--- config.mk ---
export PLATFORM = ihp-sg13g2
export DESIGN_NAME = button_conditioner
export DESIGN_NICKNAME = d
export VERILOG_FILES = /design/src/rtl/button_pkg.sv /design/src/rtl/btn_sync.sv /design/src/rtl/button_conditioner.sv
export SDC_FILE = /design/constraint.sdc
export NUM_CORES = 1
export LEC_CHECK = 0
export ABC_AREA = 1
export BUFFER_PORTS_ARGS = -buffer_cell sg13g2_buf_4
export CORE_MARGIN = 22
export CORE_UTILIZATION = 59
export CTS_CLUSTER_DIAMETER = 80
export DETAILED_ROUTE_END_ITERATION = 10
export GPL_ROUTABILITY_DRIVEN = 0
export GPL_TIMING_DRIVEN = 0
export PLACE_DENSITY = 0.8
export SETUP_SLACK_MARGIN = 0.3
export SLEW_MARGIN = 30
export SYNTH_ARGS = -nofsm -noshare
export SYNTH_HDL_FRONTEND = slang
export SYNTH_SLANG_ARGS = --single-unit
--- constraint.sdc ---
create_clock -name clk -period 1.85 [get_ports clk]
set_clock_uncertainty 0.05 [all_clocks]
set_input_delay 0.185 -clock clk [delete_from_list [all_inputs] [get_ports clk]]
set_output_delay 0.185 -clock clk [all_outputs]
set_load 0.01 [all_outputs]
--- src/rtl/button_pkg.sv ---
// Shared types and 50 MHz defaults for the push-button conditioner.
package button_pkg;

  // Debounce FSM states.
  typedef enum logic [1:0] {
    IDLE,
    PRESS_WAIT,
    PRESSED,
    RELEASE_WAIT
  } state_t;

  // Defaults for a 50 MHz system clock.
  localparam int unsigned DEF_DEBOUNCE_CYCLES = 500000;    // 10 ms
  localparam int unsigned DEF_HOLD_CYCLES     = 25000000;  // 500 ms before first repeat
  localparam int unsigned DEF_REPEAT_CYCLES   = 5000000;   // 100 ms between repeats

endpackage

--- src/rtl/btn_sync.sv ---
// Two-flop synchroniser for an asynchronous pad, with a configurable
// synchronous reset value.
module btn_sync #(
  parameter bit RST_VAL = 1'b0
) (
  input  logic clk,
  input  logic rst,
  input  logic d,
  output logic q
);

  logic sync_p0;
  logic sync_p1;

  // Metastability chain: first stage may go metastable, second resolves it.
  always_ff @(posedge clk) begin
    if (rst) begin
      sync_p0 <= RST_VAL;
      sync_p1 <= RST_VAL;
    end else begin
      sync_p0 <= d;
      sync_p1 <= sync_p0;
    end
  end

  assign q = sync_p1;

endmodule

--- src/rtl/button_conditioner.sv ---
// Push-button conditioner: polarity fix, 2-flop synchroniser, counter-based
// debounce FSM, registered level plus single-cycle press/release events.
// Optional auto-repeat of press while held is enabled by defining
// BUTTON_REPEAT_EN. The release event port is called release_pulse because
// "release" is a reserved word in SystemVerilog.
module button_conditioner
  import button_pkg::*;
#(
  parameter int unsigned DEBOUNCE_CYCLES = DEF_DEBOUNCE_CYCLES,
  parameter int unsigned CNT_W           = 20,
  parameter bit          ACTIVE_LOW      = 1'b1,
  parameter int unsigned HOLD_CYCLES     = DEF_HOLD_CYCLES,
  parameter int unsigned REPEAT_CYCLES   = DEF_REPEAT_CYCLES
) (
  input  logic clk,
  input  logic rst,
  input  logic btn_raw,
  output logic btn_level,
  output logic press,
  output logic release_pulse
);

  localparam logic [CNT_W-1:0] DEB_LIMIT = CNT_W'(DEBOUNCE_CYCLES);
  localparam logic [CNT_W-1:0] CNT_MAX   = '1;
  localparam logic [CNT_W-1:0] CNT_ONE   = CNT_W'(1);

  logic   p;
  logic   s;
  state_t state;
  state_t state_next;
  logic [CNT_W-1:0] cnt;
  logic [CNT_W-1:0] cnt_next;
  logic   press_next;
  logic   release_next;
  logic   level_next;
  logic   repeat_fire;

  assign p = ACTIVE_LOW ? ~btn_raw : btn_raw;

  btn_sync #(
    .RST_VAL (1'b0)
  ) u_sync (
    .clk (clk),
    .rst (rst),
    .d   (p),
    .q   (s)
  );

  // State, debounce counter and registered outputs.
  always_ff @(posedge clk) begin
    if (rst) begin
      state         <= IDLE;
      cnt           <= '0;
      btn_level     <= 1'b0;
      press         <= 1'b0;
      release_pulse <= 1'b0;
    end else begin
      state         <= state_next;
      cnt           <= cnt_next;
      btn_level     <= level_next;
      press         <= press_next;
      release_pulse <= release_next;
    end
  end

  // Debounce decisions: a level change is accepted only after the counter
  // has seen DEBOUNCE_CYCLES consecutive samples; any bounce restarts it.
  always_comb begin
    state_next   = state;
    cnt_next     = cnt;
    press_next   = 1'b0;
    release_next = 1'b0;
    unique case (state)
      IDLE: begin
        if (s) begin
          state_next = PRESS_WAIT;
          cnt_next   = CNT_ONE;
        end
      end
      PRESS_WAIT: begin
        if (!s) begin
          state_next = IDLE;
          cnt_next   = '0;
        end else if (cnt >= DEB_LIMIT) begin
          state_next = PRESSED;
          cnt_next   = '0;
          press_next = 1'b1;
        end else if (cnt != CNT_MAX) begin
          cnt_next = cnt + CNT_ONE;
        end
      end
      PRESSED: begin
        if (!s) begin
          state_next = RELEASE_WAIT;
          cnt_next   = CNT_ONE;
        end else if (repeat_fire) begin
          press_next = 1'b1;
        end
      end
      RELEASE_WAIT: begin
        if (s) begin
          state_next = PRESSED;
          cnt_next   = '0;
        end else if (cnt >= DEB_LIMIT) begin
          state_next   = IDLE;
          cnt_next     = '0;
          release_next = 1'b1;
        end else if (cnt != CNT_MAX) begin
          cnt_next = cnt + CNT_ONE;
        end
      end
      default: begin
        state_next = IDLE;
        cnt_next   = '0;
      end
    endcase
    level_next = (state_next == PRESSED) || (state_next == RELEASE_WAIT);
  end

`ifdef BUTTON_REPEAT_EN
  localparam int unsigned HOLD_MAX = (HOLD_CYCLES > REPEAT_CYCLES) ? HOLD_CYCLES : REPEAT_CYCLES;
  localparam int unsigned HOLD_W   = $clog2(HOLD_MAX + 1);

  logic [HOLD_W-1:0] hold_cnt;
  logic [HOLD_W-1:0] hold_target;
  logic              repeating;

  // First gap is HOLD_CYCLES, later gaps REPEAT_CYCLES; the count is the
  // number of cycles since the last press pulse, so fire one cycle early.
  assign hold_target = repeating ? HOLD_W'(REPEAT_CYCLES - 1) : HOLD_W'(HOLD_CYCLES - 1);
  // The !press term keeps consecutive press pulses apart even for tiny gaps.
  assign repeat_fire = (state == PRESSED) && (hold_cnt >= hold_target) && !press;

  // Hold timer: restarts on every press, keeps running through release
  // bounce (saturating), and is cleared only when the button is idle.
  always_ff @(posedge clk) begin
    if (rst || (state_next == IDLE)) begin
      hold_cnt  <= '0;
      repeating <= 1'b0;
    end else if (press_next) begin
      hold_cnt  <= '0;
      repeating <= repeating | (state == PRESSED);
    end else if (((state == PRESSED) || (state == RELEASE_WAIT)) && (hold_cnt < hold_target)) begin
      hold_cnt <= hold_cnt + HOLD_W'(1);
    end
  end
`else
  logic unused_repeat_cfg;

  assign repeat_fire       = 1'b0;
  assign unused_repeat_cfg = (HOLD_CYCLES == REPEAT_CYCLES);
`endif

endmodule

--- ihp-sg13g2_excerpts/config.mk ---
# From ihp-sg13g2/config.mk (excerpt)
# A value set with ?= is a default, which the design's own settings replace.
export DONT_USE_CELLS += \
sg13g2_lgcp_1 \
sg13g2_sighold \
sg13g2_slgcp_1 \
sg13g2_dfrbp_2
export IO_PLACER_V ?= Metal2
export IO_PLACER_H ?= Metal3
export CORE_MARGIN ?= 17.5
export PLACE_DENSITY ?= 0.65
export MIN_ROUTING_LAYER    ?= Metal2
export MAX_ROUTING_LAYER    ?= Metal5
--- ihp-sg13g2_excerpts/tech.lef ---
# From ihp-sg13g2/lef/sg13g2_tech.lef (excerpt)
LAYER Metal1
  TYPE ROUTING ;
  DIRECTION HORIZONTAL ;
  PITCH 0.42 ;
  WIDTH 0.16 ;
END Metal1
LAYER Metal2
  TYPE ROUTING ;
  DIRECTION VERTICAL ;
  PITCH 0.48 ;
  WIDTH 0.20 ;
END Metal2
LAYER Metal3
  TYPE ROUTING ;
  DIRECTION HORIZONTAL ;
  PITCH 0.42 ;
  WIDTH 0.20 ;
END Metal3
LAYER Metal4
  TYPE ROUTING ;
  DIRECTION VERTICAL ;
  PITCH 0.48 ;
  WIDTH 0.20 ;
END Metal4
LAYER Metal5
  TYPE ROUTING ;
  DIRECTION HORIZONTAL ;
  PITCH 0.42 ;
  WIDTH 0.20 ;
END Metal5
# From ihp-sg13g2/lef/sg13g2_stdcell.lef (excerpt)
SITE CoreSite
  CLASS CORE ;
  SIZE 0.48 BY 3.78 ;
END CoreSite
--- ihp-sg13g2_excerpts/setRC.tcl ---
# From ihp-sg13g2/setRC.tcl (excerpt)
# Resistance in kohm and capacitance in pF, per um of wire. Final timing uses extracted values instead.
set_layer_rc -layer Metal2 -resistance 2.53519E-03 -capacitance 1.69121E-04
set_layer_rc -layer Metal3 -resistance 1.54329E-03 -capacitance 1.82832E-04
set_layer_rc -layer Metal4 -resistance 6.31424E-04 -capacitance 1.66454E-04
set_layer_rc -layer Metal5 -resistance 6.84051E-04 -capacitance 8.57431E-05
set_wire_rc -signal -resistance 2.07259E-03 -capacitance 1.73072E-04
set_wire_rc -clock -resistance 2.48603E-03 -capacitance 1.44812E-04
--- ihp-sg13g2_excerpts/cells.lib ---
/* Parts of the Liberty data used for synthesis and timing (excerpt, values as in the source).
   Cells: for some kinds of gate, the type with the most instances after synthesis (run 1). It also
   covers part of the worst setup path after synthesis (run 1). Delay tables are given for some arcs
   of that path. Further tables are examples, with their first few index points only. Other cells,
   attributes and tables are omitted. */
/* ihp-sg13g2/lib/sg13g2_stdcell_typ_1p20V_25C.lib */
library (sg13g2_stdcell_typ_1p20V_25C) {
  delay_model : table_lookup;
  capacitive_load_unit (1,pf);
  leakage_power_unit : "1pW";
  time_unit : "1ns";
  voltage_unit : "1V";
  input_threshold_pct_fall : 50;
  input_threshold_pct_rise : 50;
  nom_temperature : 25;
  nom_voltage : 1.2;
  output_threshold_pct_fall : 50;
  output_threshold_pct_rise : 50;
  slew_lower_threshold_pct_fall : 20;
  slew_lower_threshold_pct_rise : 20;
  slew_upper_threshold_pct_fall : 80;
  slew_upper_threshold_pct_rise : 80;
  operating_conditions (sg13g2_stdcell_typ_1p20V_25C) {
    process : 1;
    temperature : 25;
    voltage : 1.2;
  }
  lu_table_template (TIMING_DELAY_7x7ds1) {
    variable_1 : input_net_transition;
    variable_2 : total_output_net_capacitance;
  }
  power_lut_template (passive_POWER_7x1ds1) {
    variable_1 : input_transition_time;
  }
  cell (sg13g2_a21oi_1) {
    area : 9.072;
    cell_leakage_power : 114.477;
    pin (Y) {
      direction : "output";
      function : "!((A1*A2)+B1)";
    }
    pin (A1) {
      direction : "input";
      capacitance : 0.00301392;
    }
    pin (A2) {
      direction : "input";
      capacitance : 0.00304949;
    }
    pin (B1) {
      direction : "input";
      capacitance : 0.00287829;
    }
  }
  cell (sg13g2_dfrbpq_1) {
    area : 48.9888;
    cell_leakage_power : 510.516;
    pin (Q) {
      direction : "output";
      function : "IQ";
      timing () {
        related_pin : "CLK";
        timing_sense : non_unate;
        timing_type : rising_edge;
        cell_rise (TIMING_DELAY_7x7ds1) {
          index_1 ("0.0186, 0.0966, 0.174, 0.3294, 0.6408, 1.263, 2.5074");
          index_2 ("0.001, 0.0234, 0.039, 0.0648, 0.108, 0.18, 0.3");
          values ( \
            "0.156312, 0.221556, 0.264872, 0.336742, 0.456284, 0.655461, 0.98727", \
            "0.193883, 0.259702, 0.303134, 0.374646, 0.494267, 0.693571, 1.02603", \
            "0.219552, 0.28525, 0.328671, 0.400172, 0.519756, 0.718981, 1.05283", \
            "0.258003, 0.323679, 0.367198, 0.438686, 0.558207, 0.75734, 1.0894", \
            "0.313349, 0.378983, 0.422406, 0.494019, 0.613563, 0.812697, 1.14462", \
            "0.389671, 0.455303, 0.498808, 0.570266, 0.689911, 0.889149, 1.22102", \
            "0.492522, 0.55849, 0.601935, 0.673454, 0.793027, 0.992345, 1.32417" \
          );
        }
      }
    }
    pin (CLK) {
      direction : "input";
      capacitance : 0.00276968;
      internal_power () {
        rise_power (passive_POWER_7x1ds1) {
          index_1 ("0.0186, 0.0966, 0.174");
          values ( \
            "0.0110468, 0.0106605, 0.0106869" \
          );
        }
      }
    }
    pin (D) {
      direction : "input";
      capacitance : 0.00141962;
    }
    pin (RESET_B) {
      direction : "input";
      capacitance : 0.00508666;
    }
    ff (IQ,IQN) {
      clear : "RESET_B'";
      clocked_on : "CLK";
      next_state : "D";
    }
  }
  cell (sg13g2_inv_1) {
    area : 5.4432;
    cell_leakage_power : 63.0032;
    pin (Y) {
      direction : "output";
      function : "!(A)";
    }
    pin (A) {
      direction : "input";
      capacitance : 0.00286745;
    }
  }
  cell (sg13g2_nand2_1) {
    area : 7.2576;
    cell_leakage_power : 81.2456;
    pin (Y) {
      direction : "output";
      function : "!(A*B)";
    }
    pin (A) {
      direction : "input";
      capacitance : 0.00288593;
    }
    pin (B) {
      direction : "input";
      capacitance : 0.00297812;
    }
  }
  cell (sg13g2_nand2b_2) {
    area : 14.5152;
    pin (Y) {
      direction : "output";
      function : "!(!A_N*B)";
      timing () {
        related_pin : "B";
        timing_sense : negative_unate;
        timing_type : combinational;
        cell_rise (TIMING_DELAY_7x7ds1) {
          index_1 ("0.0186, 0.0966, 0.174, 0.3294, 0.6408, 1.263, 2.5074");
          index_2 ("0.001, 0.0468, 0.078, 0.1296, 0.216, 0.36, 0.6");
          values ( \
            "0.0202435, 0.0865096, 0.129812, 0.201265, 0.320846, 0.520404, 0.852267", \
            "0.0386663, 0.129232, 0.174052, 0.245891, 0.36561, 0.564777, 0.897035", \
            "0.0476274, 0.162803, 0.213004, 0.287592, 0.407751, 0.60722, 0.939566", \
            "0.0583071, 0.215122, 0.278341, 0.36516, 0.493253, 0.695358, 1.02753", \
            "0.0696699, 0.29076, 0.37596, 0.489502, 0.644076, 0.865425, 1.2064", \
            "0.0788589, 0.387043, 0.50979, 0.664964, 0.869806, 1.14435, 1.532", \
            "0.0788599, 0.503476, 0.67855, 0.903463, 1.19085, 1.56368, 2.05773" \
          );
        }
      }
    }
    pin (A_N) {
      direction : "input";
      capacitance : 0.00219968;
    }
    pin (B) {
      direction : "input";
      capacitance : 0.00561566;
    }
  }
  cell (sg13g2_nor3_2) {
    area : 16.3296;
    pin (Y) {
      direction : "output";
      function : "!(A+B+C)";
      timing () {
        related_pin : "C";
        timing_sense : negative_unate;
        timing_type : combinational;
        cell_rise (TIMING_DELAY_7x7ds1) {
          index_1 ("0.0186, 0.0966, 0.174, 0.3294, 0.6408, 1.263, 2.5074");
          index_2 ("0.001, 0.0468, 0.078, 0.1296, 0.216, 0.36, 0.6");
          values ( \
            "0.0462979, 0.253526, 0.390759, 0.617562, 0.997037, 1.62928, 2.68308", \
            "0.0695274, 0.282839, 0.420789, 0.648393, 1.02916, 1.66096, 2.71514", \
            "0.0837911, 0.313448, 0.451341, 0.678827, 1.05892, 1.69223, 2.74592", \
            "0.103388, 0.372808, 0.514885, 0.74282, 1.1224, 1.75539, 2.80949", \
            "0.131708, 0.469908, 0.631673, 0.872589, 1.25616, 1.88833, 2.94145", \
            "0.171893, 0.606864, 0.806901, 1.08925, 1.50625, 2.1514, 3.20189", \
            "0.229713, 0.794729, 1.05377, 1.40776, 1.91268, 2.63493, 3.73142" \
          );
        }
      }
    }
    pin (A) {
      direction : "input";
      capacitance : 0.00575969;
    }
    pin (B) {
      direction : "input";
      capacitance : 0.0057518;
    }
    pin (C) {
      direction : "input";
      capacitance : 0.00557185;
    }
  }
  cell (sg13g2_o21ai_1) {
    area : 9.072;
    cell_leakage_power : 126.64;
    pin (Y) {
      direction : "output";
      function : "!((A1+A2)*B1)";
    }
    pin (A1) {
      direction : "input";
      capacitance : 0.00337155;
    }
    pin (A2) {
      direction : "input";
      capacitance : 0.0033406;
    }
    pin (B1) {
      direction : "input";
      capacitance : 0.00320963;
    }
  }
}
# Cells and area after synthesis (run 1), for the excerpt's cell types
# synth_cells_by_type
cell	count	total_area_um2
nand2_1	33	239.5
dfrbpq_1	25	1224.7
a21oi_1	18	163.3
inv_1	16	87.1
o21ai_1	7	63.5
nor3_2	3	49.0
nand2b_2	1	14.5
other types (17)	54	515.3
all cells	157	2356.9

# Slew, load and delay along the worst setup path after synthesis (run 1)
# Ideal clock, no wire load.
# synth_path_start
path_type	reg2reg
launch_clk_at_ns	0.0000
# synth_path_arcs
cell	pins	edges	input_transition_ns	load_cap_pF	cell_delay_ns	t_out_ns
dfrbpq_1	CLK to Q	rise to rise	0.0000	0.0144	0.1864	0.1864
nand2_2	B to Y	rise to fall	0.0687	0.0143	0.0802	0.2666
nor3_2	C to Y	fall to rise	0.0601	0.0160	0.1276	0.3942
nand4_1	A to Y	rise to fall	0.1392	0.0140	0.2062	0.6004
nor3_2	C to Y	fall to rise	0.1971	0.0058	0.1115	0.7119
nand4_1	A to Y	rise to fall	0.0991	0.0140	0.1918	0.9037
nor3_2	C to Y	fall to rise	0.1913	0.0144	0.1546	1.0583
nand3_1	A to Y	rise to fall	0.1470	0.0084	0.1330	1.1913
nand2b_2	B to Y	fall to rise	0.1115	0.0029	0.0444	1.2357
nand3_1	A to Y	rise to fall	0.0344	0.0030	0.0617	1.2974
a21oi_1	A1 to Y	fall to rise	0.0538	0.0014	0.0610	1.3584
# synth_path_end
t_arrival_ns	1.3584
t_required_ns	1.6738
setup_slack_ns	0.3154

==> results.md, run 1 <==
* Crit-path max FO at 4
* Seq/Total Area, Yosys at 52.0%
* Synth cell types at 24
* 1st-iter DRT viols at 115
* Fillers at 154
* Warnings, synthesis at 1
* Gate Count Post-Synth at 157
* WL final at ~4.3 mm
* Clock Path Buffers at 2
* Setup crit start kind: flop
* RR Startpoint: cnt[1]$_SDFFE_PP0P_
* Dpl ws at -0.0315 ns
* Largest net degree at the start of global routing at 9
* VDD IR max at between 3 and 4 mV
* # DRC at 0
* Worst Hold End: u_sync.sync_p0$_SDFF_PP0_
* Die ar. at 11500 sq um
* Sw power at roughly 140 uW
* Core area at 3800 sq um
* FMAX at 602 MHz
* Root buffer cell: buf_2
* P_int at around 790 uW
* DR vias at 1263
* Overall global routing resource usage at under 10%
* Max-fanout violation count at 0
* CTS tree: built
* Routed wl Metal3 at 1.55 mm
* Layout cell share with drive strength beyond 1 at 18.4%
* Die Span Y at 107 microns
* DR pass1 iterations at 4
* Post-DRT Antenna Nets at 0
* Headroom to the max-slew limit at 92.2%
* Max Cap Viol at 0
* CP Capture Type: flop
* Clock transition at the registers of the reported paths at 0.08 ns
* Power Density at roughly 310 nW/um^2
* Rows at 16
* Setup violations, final at 0
* Tap Count at 0
* H-tree depth at 2
* Port bufs at 5
* Setup_tns at 0 ns
* Slew Limit Fails at 0
* Antenna violations before repair at 0
* CTS Buf Count at 5
* Final Worst Setup Slack at 0.190 ns
* # clock sinks at 25
* Avg Cell Area, Syn at 15.0 sq um
* Grt ovf at 0
* Worst hold start: btn_raw
* Cell Area, Synth at 2360 sq um
* Leakage at 69.0 nW
* Vias per cell at 5.66
* R2r endpoint: cnt[8]$_SDFFE_PP0P_
* Post-DP HPWL at 3.10 mm
* Register bit count reported by yosys at 25
* Hold WC Path Type: in -> reg
* Io pins at 6
* Vias in the first global route at 1142
* First-pass GRT wire length at roughly 6.8 mm
* Final hold vios at 0
* DR WL Metal4 at 378 microns
* Initial Utilization at 62.0%
* Combinational fraction of design power at 3.1%
* Worst hold stages at 2
* Nets@finish at ~230
* Worst EP required at 1.89 ns
* Design Power at 933 uW
* Inserted Diodes at 0
* Critical path arrival at 1.70 ns
* Switch share at 14.9%
* Status: finished clean
* Slew @ Worst Pin at approximately 0.2 ns
* Critical Setup Path Class: reg -> reg
* Fin crit share at between 80% and 90%
* Chip width at 107 microns
* R2R cell count at 16
* Skew-Pair Late Insertion Delay at 0.21 ns
* RSZ-0062 raised after global routing: yes
* Min Tclk post-route at 1.66 ns
* Flop pwr share at ~78%
* Metal2 WL at around 2.4 mm
* P&R area growth vs syn at 26.1%
* Worst R2R Setup Slack at 0.19 ns
* Clock share of power at a little under a fifth
* Routed length per instance at 19.5 microns
-- layout by cell type, fill, tap and decap left out, types with 7 or more instances in the layout --
cell      synthesis  layout
buf_2             0       9
inv_1            16      17
dfrbpq_1         25      19
nand3_1          14      14
nand2_1          33      30
a21oi_1          18      16
tiehi             1      25
buf_1             4      26
o21ai_1           7       7
buf_4             0       7
-- cells in the mapped netlist --
library cell / count / area share, %
o21ai_1: 7 / 2.7
nor2_1: 7 / 2.2
nand2_2: 2 / 0.92
a21o_1: 2 / 1.1
xnor2_1: 1 / 0.62
nor2_2: 1 / 0.46
tiehi: 1 / 0.31
nand2b_2: 1 / 0.62
nor3_2: 3 / 2.1
dfrbpq_1: 25 / 52
inv_2: 1 / 0.31
inv_1: 16 / 3.7
nor4_1: 2 / 0.92
nor2b_1: 1 / 0.38
nand3_1: 14 / 5.4
buf_1: 4 / 1.2
nand4_1: 3 / 1.4
xor2_1: 1 / 0.62
nand3b_1: 3 / 1.6
nor3_1: 4 / 1.5
nand2_1: 33 / 10
a221oi_1: 1 / 0.62
a21oi_1: 18 / 6.9
nand2b_1: 6 / 2.3
-- power by group through the flow --
stage	Combinational [mW]	Sequential, mW	Clock [mW]
2_1_floorplan	0.0164	0.743	0
3_3_place_gp	0.0229	0.743	0
3_5_place_dp	0.0264	0.743	0
4_1_cts	0.0272	0.728	0.176
5_1_grt	0.0325	0.727	0.196
6_report	0.0290	0.728	0.176
-- critical path, stage by stage (launching register included) --
cell      delay [ns]
dfrbpq_2        0.22
nand2_2         0.07
nor3_2          0.08
nand4_1         0.17
buf_1           0.12
buf_1           0.07
buf_1           0.06
buf_1           0.07
buf_1           0.07
buf_1           0.07
buf_1           0.07
buf_1           0.06
buf_2           0.08
buf_8           0.08
nor2_2          0.05
o21ai_1         0.07
a21oi_1         0.09
-- flip-flops by register name (all words and copies together), names as in the netlist --
| register | flops |
|---|---|
| btn_level | 1 |
| cnt | 19 |
| press | 1 |
| release_pulse | 1 |
| state | 1 |
| u_sync.q | 1 |
| u_sync.sync_p0 | 1 |
-- worst max-delay path by stage --
stage	startpoint	end	slack, ns
final	cnt[1]$_SDFFE_PP0P_	cnt[8]$_SDFFE_PP0P_	0.19
after global routing	cnt[0]$_SDFFE_PP0P_	cnt[8]$_SDFFE_PP0P_	0.11
after CTS	cnt[0]$_SDFFE_PP0P_	cnt[17]$_SDFFE_PP0P_	0.24
after detailed placement	cnt[1]$_SDFFE_PP0P_	cnt[16]$_SDFFE_PP0P_	-0.03
after global placement	cnt[1]$_SDFFE_PP0P_	cnt[17]$_SDFFE_PP0P_	0.09
after floorplan	cnt[1]$_SDFFE_PP0P_	cnt[16]$_SDFFE_PP0P_	0.32
-- cells by family after synthesis --
group / after synthesis / share of synthesized area [%]
other: 1 / 0.308
buffers and inverters: 21 / 5.23
DFF: 25 / 52.0
xor gates and xnor gates: 2 / 1.23
AOI/OAI and AO/OA: 28 / 11.3
and+or+nand+nor: 80 / 29.9
-- through the flow --
stage	hold slack [ns]	util (%)	instances	instance area [sq um]
final	0.0404	78.1	223	2970
after floorplan	0.188	-	181	2530
after global placement	0.198	68.5	186	2600
after CTS	0.0393	75.3	218	2860
after global routing	0.0189	78.1	223	2970
after detailed placement	0.202	69.6	192	2650
-- cell type report --
type / instances / area [sq um] / share of cell area (%)
inverter: 17 / 98.0 / 3.30
clock inverter: 3 / 16.3 / 0.549
clock buffer: 5 / 45.4 / 1.53
tie: 25 / 181 / 6.11
multi-input combinational: 110 / 1050 / 35.2
buffer: 4 / 30.8 / 1.04
sequential: 25 / 1240 / 41.6
timing repair buffer: 34 / 319 / 10.7
-- metal layers --
metal   global-route usage [%]  share of wire [%]  vias to the layer above
Metal5                       0                  0                        -
Metal3                    7.38                 36                       71
Metal4                   0.395                8.7                        0
Metal2                    15.9                 56                      547
Metal1                       -                  -                      645
-- timing repair --
action                                 CTS  global route
gates resized for setup                  9            16
setup buffers                           18             5
hold buffers                             0             0
endpoints found under the hold margin    0             0
cloned                                   0             0
pin swaps                                7             9
setup endpoints to repair               15            16
Power figures use the tool's default switching activity.
==> run 2, diff against run 1 <==
--- a/config.mk
+++ b/config.mk
@@ -7,13 +7,15 @@
 export LEC_CHECK = 0
 export ABC_AREA = 1
 export BUFFER_PORTS_ARGS = -buffer_cell sg13g2_buf_4
+export CELL_PAD_IN_SITES_DETAIL_PLACEMENT = 2
+export CELL_PAD_IN_SITES_GLOBAL_PLACEMENT = 2
 export CORE_MARGIN = 22
-export CORE_UTILIZATION = 59
+export CORE_UTILIZATION = 39
 export CTS_CLUSTER_DIAMETER = 80
 export DETAILED_ROUTE_END_ITERATION = 10
 export GPL_ROUTABILITY_DRIVEN = 0
 export GPL_TIMING_DRIVEN = 0
-export PLACE_DENSITY = 0.8
+export PLACE_DENSITY_LB_ADDON = 0.1
 export SETUP_SLACK_MARGIN = 0.3
 export SLEW_MARGIN = 30
 export SYNTH_ARGS = -nofsm -noshare
==> run 2 against run 1 <==
Register-to-register slack better by 0.02 ns. Combinational power is 7.2% higher. Cell area is 0.49% higher. Highest routed layer unchanged.
==> results.md, run 2 (synthesized netlist as in run 1, its figures left out) <==
* R2R cell count at 10
* Vias per cell at 5.66
* Finished Core Util at roughly 51%
* First-pass GRT wire length at about 7.7 mm
* Highest-count cells in the layout ignoring fill and taps: nand2_1 (30), buf_1 (29), tiehi (25)
* Crit-path slowest cell: dfrbpq_2
* DR vias at 1268
* RSZ-0062 raised after global routing: yes
* Largest net degree at the start of global routing at 9
* FMAX at 609 MHz
* Worst-path cell chain: nand2_2, nor3_2, nand4_1, nor3_2, nand4_1, nor3_2, nand3_1, nand2b_2, nand3_1, a21oi_1
* CTS tree: built
* Tap Count at 0
* VDD IR max at 1.97 mV
* Grt ovf at 0
* Most frequent CP cell: nor3_2
* Leakage at 183 nW
* Fin crit share at 88.8%
* Rows at 20
* Vias in the first global route at about 1300
* Port bufs at 5
* Slew Limit Fails at 0
* Setup crit start kind: flop
* Critical Setup Path Class: reg -> reg
* DR pass1 iterations at 4
* DR WL Metal4 at about 120 microns
* Chip width at 122 microns
* Overall global routing resource usage at between 4 and 5%
* Largest stage delay, worst path at 0.20 ns
* Placed Area at 2650 sq um
* Die ar. at around 15000 sq um
* CTS Buf Count at 5
* Dpl ws at -0.0693 ns
* Core area at roughly 5800 sq um
* Io pins at 6
* Most common cell after layout, fill and taps aside: nand2_1
* # DRC at 0
* Power Density at approximately 340 nW/um^2
* Worst Hold End: u_sync.sync_p0$_SDFF_PP0_
* Max reg flops at 19
* Post-DP HPWL at 3.48 mm
* H-tree depth at 2
* Final Worst Setup Slack at 0.208 ns
* Skew-Pair Late Insertion Delay at 0.21 ns
* Routed length per instance at 24.4 microns
* Worst hold start: btn_raw
* Worst R2R Setup Slack at 0.21 ns
* Clock transition at the registers of the reported paths at 0.05 ns
* CP Buf/Inv Count at 0
* # clock sinks at 25
* CP Capture Type: flop
* P&R area growth vs syn at 26.7%
* Min Tclk post-route at 1.64 ns
* Inserted Diodes at 0
* Crit-path max FO at 4
* Max-fanout violation count at 0
* R2r endpoint: cnt[16]$_SDFFE_PP0P_
* Finished Cell Area at around 3000 sq um
* Routed wl Metal3 at 2.03 mm
* Setup violations, final at 0
* Worst EP required at 1.87 ns
* Hold WC Path Type: in -> reg
* Delay-heaviest family, CP: simple AND/OR/NAND/NOR gates
* Layout cell share with drive strength beyond 1 at 17.0%
* Hold Buf Count CTS at 0
* Antenna violations before repair at 0
* Final hold vios at 0
* WL final at 5.47 mm
* Max Cap Viol at 0
* Die Span Y at between 100 and 150 microns
* Nets@finish at 226
* Clock Path Buffers at 2
* 1st-iter DRT viols at 38
* Worst hold stages at 2
* Headroom to the max-slew limit at 92.5%
* Status: finished clean
* RR Startpoint: cnt[0]$_SDFFE_PP0P_
* Root buffer cell: buf_4
* Slew @ Worst Pin at 0.189 ns
* Initial Utilization at roughly two fifths
* Metal2 WL at 3.32 mm
* Post-DRT Antenna Nets at 0
* Top reg by flops: cnt
* Critical path arrival at 1.66 ns
[run 2: what timing repair did]
action,4_1_cts,5_1_grt
setup buffers,11,13
gates resized for setup,10,13
pin swaps,8,13
endpoints found under the setup margin,14,16
[run 2: worst max-delay path by stage]
stage / depth (start not counted) / end / from / slack, ns
after CTS: 10 / cnt[16]$_SDFFE_PP0P_ / cnt[0]$_SDFFE_PP0P_ / 0.22
after detailed placement: 10 / cnt[16]$_SDFFE_PP0P_ / cnt[1]$_SDFFE_PP0P_ / -0.07
after global routing: 10 / cnt[16]$_SDFFE_PP0P_ / cnt[0]$_SDFFE_PP0P_ / 0.12
final: 10 / cnt[16]$_SDFFE_PP0P_ / cnt[0]$_SDFFE_PP0P_ / 0.21
after floorplan: 10 / cnt[16]$_SDFFE_PP0P_ / cnt[1]$_SDFFE_PP0P_ / 0.32
after global placement: 10 / cnt[17]$_SDFFE_PP0P_ / cnt[1]$_SDFFE_PP0P_ / 0.04
[run 2: where the power goes]
part	total, mW	switching, mW	internal [mW]
logic	0.0311	0.0228	0.00826
clock network	0.239	0.134	0.105
registers	0.733	0.00108	0.732
[run 2: per-layer routing]
metal	track usage, %	part of all wire, %	vias up
Metal1	-	-	652
Metal2	13.3	61	599
Metal3	6.93	37	17
Metal4	0	2.1	0
Metal5	0	0	-
[run 2: cell type report]
type                            instances  area (sq um)
Fill cell                             399          2860
Sequential cell                        25          1230
Multi-Input combinational cell        110          1040
Timing Repair Buffer                   35           308
Tie cell                               25           181
Inverter                               17           102
Clock buffer                            5          72.6
Buffer                                  4          36.3
Clock inverter                          3          16.3
[run 2: worst reg2reg max path, stage by stage, from the launching register on]
cell      delay (ns)
dfrbpq_2        0.20
nand2_2         0.06
nor3_2          0.11
nand4_1         0.19
nor3_2          0.13
nand4_1         0.18
nor3_2          0.19
nand3_1         0.19
nand2b_2        0.05
nand3_1         0.08
a21oi_1         0.09
[run 2: metrics by stage]
step	power [mW]	hold WS, ns	std cells	TNS [ns]
3_5_place_dp	0.771	0.204	192	-0.179
4_1_cts	1.00	0.0463	211	0
2_1_floorplan	0.760	0.188	181	0
6_report	1.00	0.0506	224	0
5_1_grt	1.03	0.0359	224	0
3_3_place_gp	0.768	0.200	186	0
==> run 3, diff against run 2 <==
--- a/config.mk
+++ b/config.mk
@@ -9,7 +9,6 @@
 export BUFFER_PORTS_ARGS = -buffer_cell sg13g2_buf_4
 export CELL_PAD_IN_SITES_DETAIL_PLACEMENT = 2
 export CELL_PAD_IN_SITES_GLOBAL_PLACEMENT = 2
-export CORE_MARGIN = 22
 export CORE_UTILIZATION = 39
 export CTS_CLUSTER_DIAMETER = 80
 export DETAILED_ROUTE_END_ITERATION = 10
==> run 3 against run 2 <==
Cell area decreased by 0.97%. Final cell count shrank 2.2%. Wire length decreased by 0.75%. Non-clock buffer count is 5 lower. Clock power decreased by 2%. Maximum frequency shrank 0.86%. Sequential share of layout area up 0.47 points. Via count shrank 2.8%. Largest cell class unchanged. Count of clock-buffer cells in the layout unchanged. Die area shrank 14%.
==> results.md, run 3 (synthesized netlist as in run 1, its figures left out) <==
* Largest stage delay, worst path at roughly 0.20 ns
* Worst hold stages at 2
* Critical path arrival at 1.68 ns
* Hold Buf Count CTS at 0
* Worst-path cell chain: nand2_2, nor3_2, nand4_1, buf_2, nor3_2, nand4_1, buf_2, nor3_2, buf_2, nand2_2, nor2_2, nor2_1, nand2_1, a21oi_1
* Skew-Pair Late Insertion Delay at 0.20 ns
* R2r endpoint: cnt[17]$_SDFFE_PP0P_
* RR Startpoint: cnt[1]$_SDFFE_PP0P_
* CTS Buf Count at 5
* Routed length per instance at 24.8 microns
* Rows at 20
* Register area at 1230 sq um
* Worst EP required at 1.87 ns
* Port bufs at 5
* # clock sinks at 25
* Root buffer cell: buf_4
* Setup_tns at 0 ns
* Multi-input gate area at just over 1000 sq um
* R2R cell count at 14
* Worst R2R Setup Slack at approximately 0.19 ns
* Most common cell after layout, fill and taps aside: nand2_1
* Placed Area at approximately 2600 sq um
* Hold WC Path Type: in -> reg
* Switch share at 15.5%
* Grt ovf at 0
* Flop pwr share at 73.3%
* Vias in the first global route at 1275
* Finished Core Util at roughly 51%
* FMAX at 604 MHz
* Worst hold start: btn_raw
* Slew @ Worst Pin at 0.235 ns
* Clock share of power at 23.5%
* CTS tree: built
* Clock Path Buffers at 2
* Post-DP HPWL at ~3.5 mm
* CP Buf/Inv Count at 3
* Tap Count at 0
* Antenna violations before repair at 0
* Leakage at 186 nW
* Sw power at 155 uW
* Metal2 WL at 3.28 mm
* Setup crit start kind: flop
* 1st-iter DRT viols at 68
* Dpl ws at -0.0693 ns
* DR pass1 iterations at 4
* Power Density at roughly 340 nW/um^2
* Top reg by flops: cnt
* DR vias at 1233
* Io pins at 6
* Max Cap Viol at 0
* Vias per cell at 5.63
* Largest net degree at the start of global routing at 9
* Core area at 5840 sq um
* Critical Setup Path Class: reg -> reg
* WL final at between 5 and 6 mm
* Headroom to the max-slew limit at 90.6%
* Final hold vios at 0
* First-pass GRT wire length at 8.20 mm
* Overall global routing resource usage at 5.96%
* Clock transition at the registers of the reported paths at 0.05 ns
* Max reg flops at 19
* Critical path depth at 14
* Worst Hold End: u_sync.sync_p0$_SDFF_PP0_
* Routed wl Metal3 at 2.04 mm
* DR WL Metal4 at roughly 100 microns
* Die Span Y at approximately 110 microns
* Nets@finish at 221
* RSZ-0062 raised after global routing: yes
* Max-fanout violation count at 0
* Slew Limit Fails at 0
* Crit-path slowest cell: dfrbpq_2
* Final Worst Setup Slack at 0.194 ns
* Crit-path max FO at 4
* Highest-count cells in the layout ignoring fill and taps: nand2_1 (30), tiehi (25), buf_1 (21)
* Layout cell share with drive strength beyond 1 at 17.8%
* Combinational fraction of design power at 3.2%
* P&R area growth vs syn at 25.5%
* # DRC at 0
* Initial Utilization at between 40% and 50%
* CP Capture Type: flop
* Hold slack at 0.0489 ns
* Status: finished clean
* Inserted Diodes at 0
* Setup violations, final at 0
* Delay-heaviest family, CP: simple AND/OR/NAND/NOR gates
* Min Tclk post-route at 1.66 ns
* P_int at 846 uW
* Fin crit share at 89.5%
* Fillers at 392
* H-tree depth at 2
* Finished Cell Area at 2960 sq um
* Chip width at 113 microns
* Post-DRT Antenna Nets at 0
* Die ar. at 12700 sq um
* VDD IR max at 2.84 mV
run 3: changes by cell type in the layout (fill, tap and decap cells not counted), moves of 2 or more:
cell,delta
buf_1,-8
buf_2,+3
inv_1,+2
inv_2,-2
run 3: worst max-delay path by stage:
stage	start	end	slack, ns
detailed placement	cnt[1]$_SDFFE_PP0P_	cnt[17]$_SDFFE_PP0P_	-0.07
global route	cnt[1]$_SDFFE_PP0P_	cnt[17]$_SDFFE_PP0P_	0.1
global placement	cnt[1]$_SDFFE_PP0P_	cnt[16]$_SDFFE_PP0P_	0.04
floorplan	cnt[1]$_SDFFE_PP0P_	cnt[16]$_SDFFE_PP0P_	0.32
CTS	cnt[0]$_SDFFE_PP0P_	cnt[17]$_SDFFE_PP0P_	0.16
finish	cnt[1]$_SDFFE_PP0P_	cnt[17]$_SDFFE_PP0P_	0.19
run 3: layout make-up:
class | instances | area share (%)
tie | 25 | 6.13
clock inverter | 3 | 0.552
clock buffer | 5 | 2.45
sequential | 25 | 41.7
multi-input combinational | 110 | 34.9
timing repair buffer | 30 | 9.69
inverter | 17 | 3.31
buffer | 4 | 1.23
run 3: per-stage QoR:
step | total power [mW] | std cells
global placement | 0.768 | 186
floorplan | 0.760 | 181
detailed placement | 0.771 | 192
CTS | 1.00 | 211
global route | 1.03 | 219
finish | 1.00 | 219
run 3: timing repair:
item | in CTS | in global routing
setup buffers | 11 | 8
pin swaps | 7 | 9
setup endpoints to repair | 15 | 17
gates resized for setup | 12 | 11
run 3: layer usage:
metal   share of wire (%)  vias up  global-route usage [%]
Metal1                  -      643                       -
Metal3                 38       22                    8.00
Metal5                  0        -                       0
Metal2                 60      568                    17.0
Metal4                1.9        0                       0
run 3: power by group through the flow:
stage / combinational, mW / sequential [mW] / clock, mW
floorplan: 0.0164 / 0.743 / 0
global placement: 0.0241 / 0.744 / 0
detailed placement: 0.0277 / 0.744 / 0
CTS: 0.0289 / 0.733 / 0.240
global route: 0.0358 / 0.732 / 0.264
finish: 0.0318 / 0.733 / 0.235
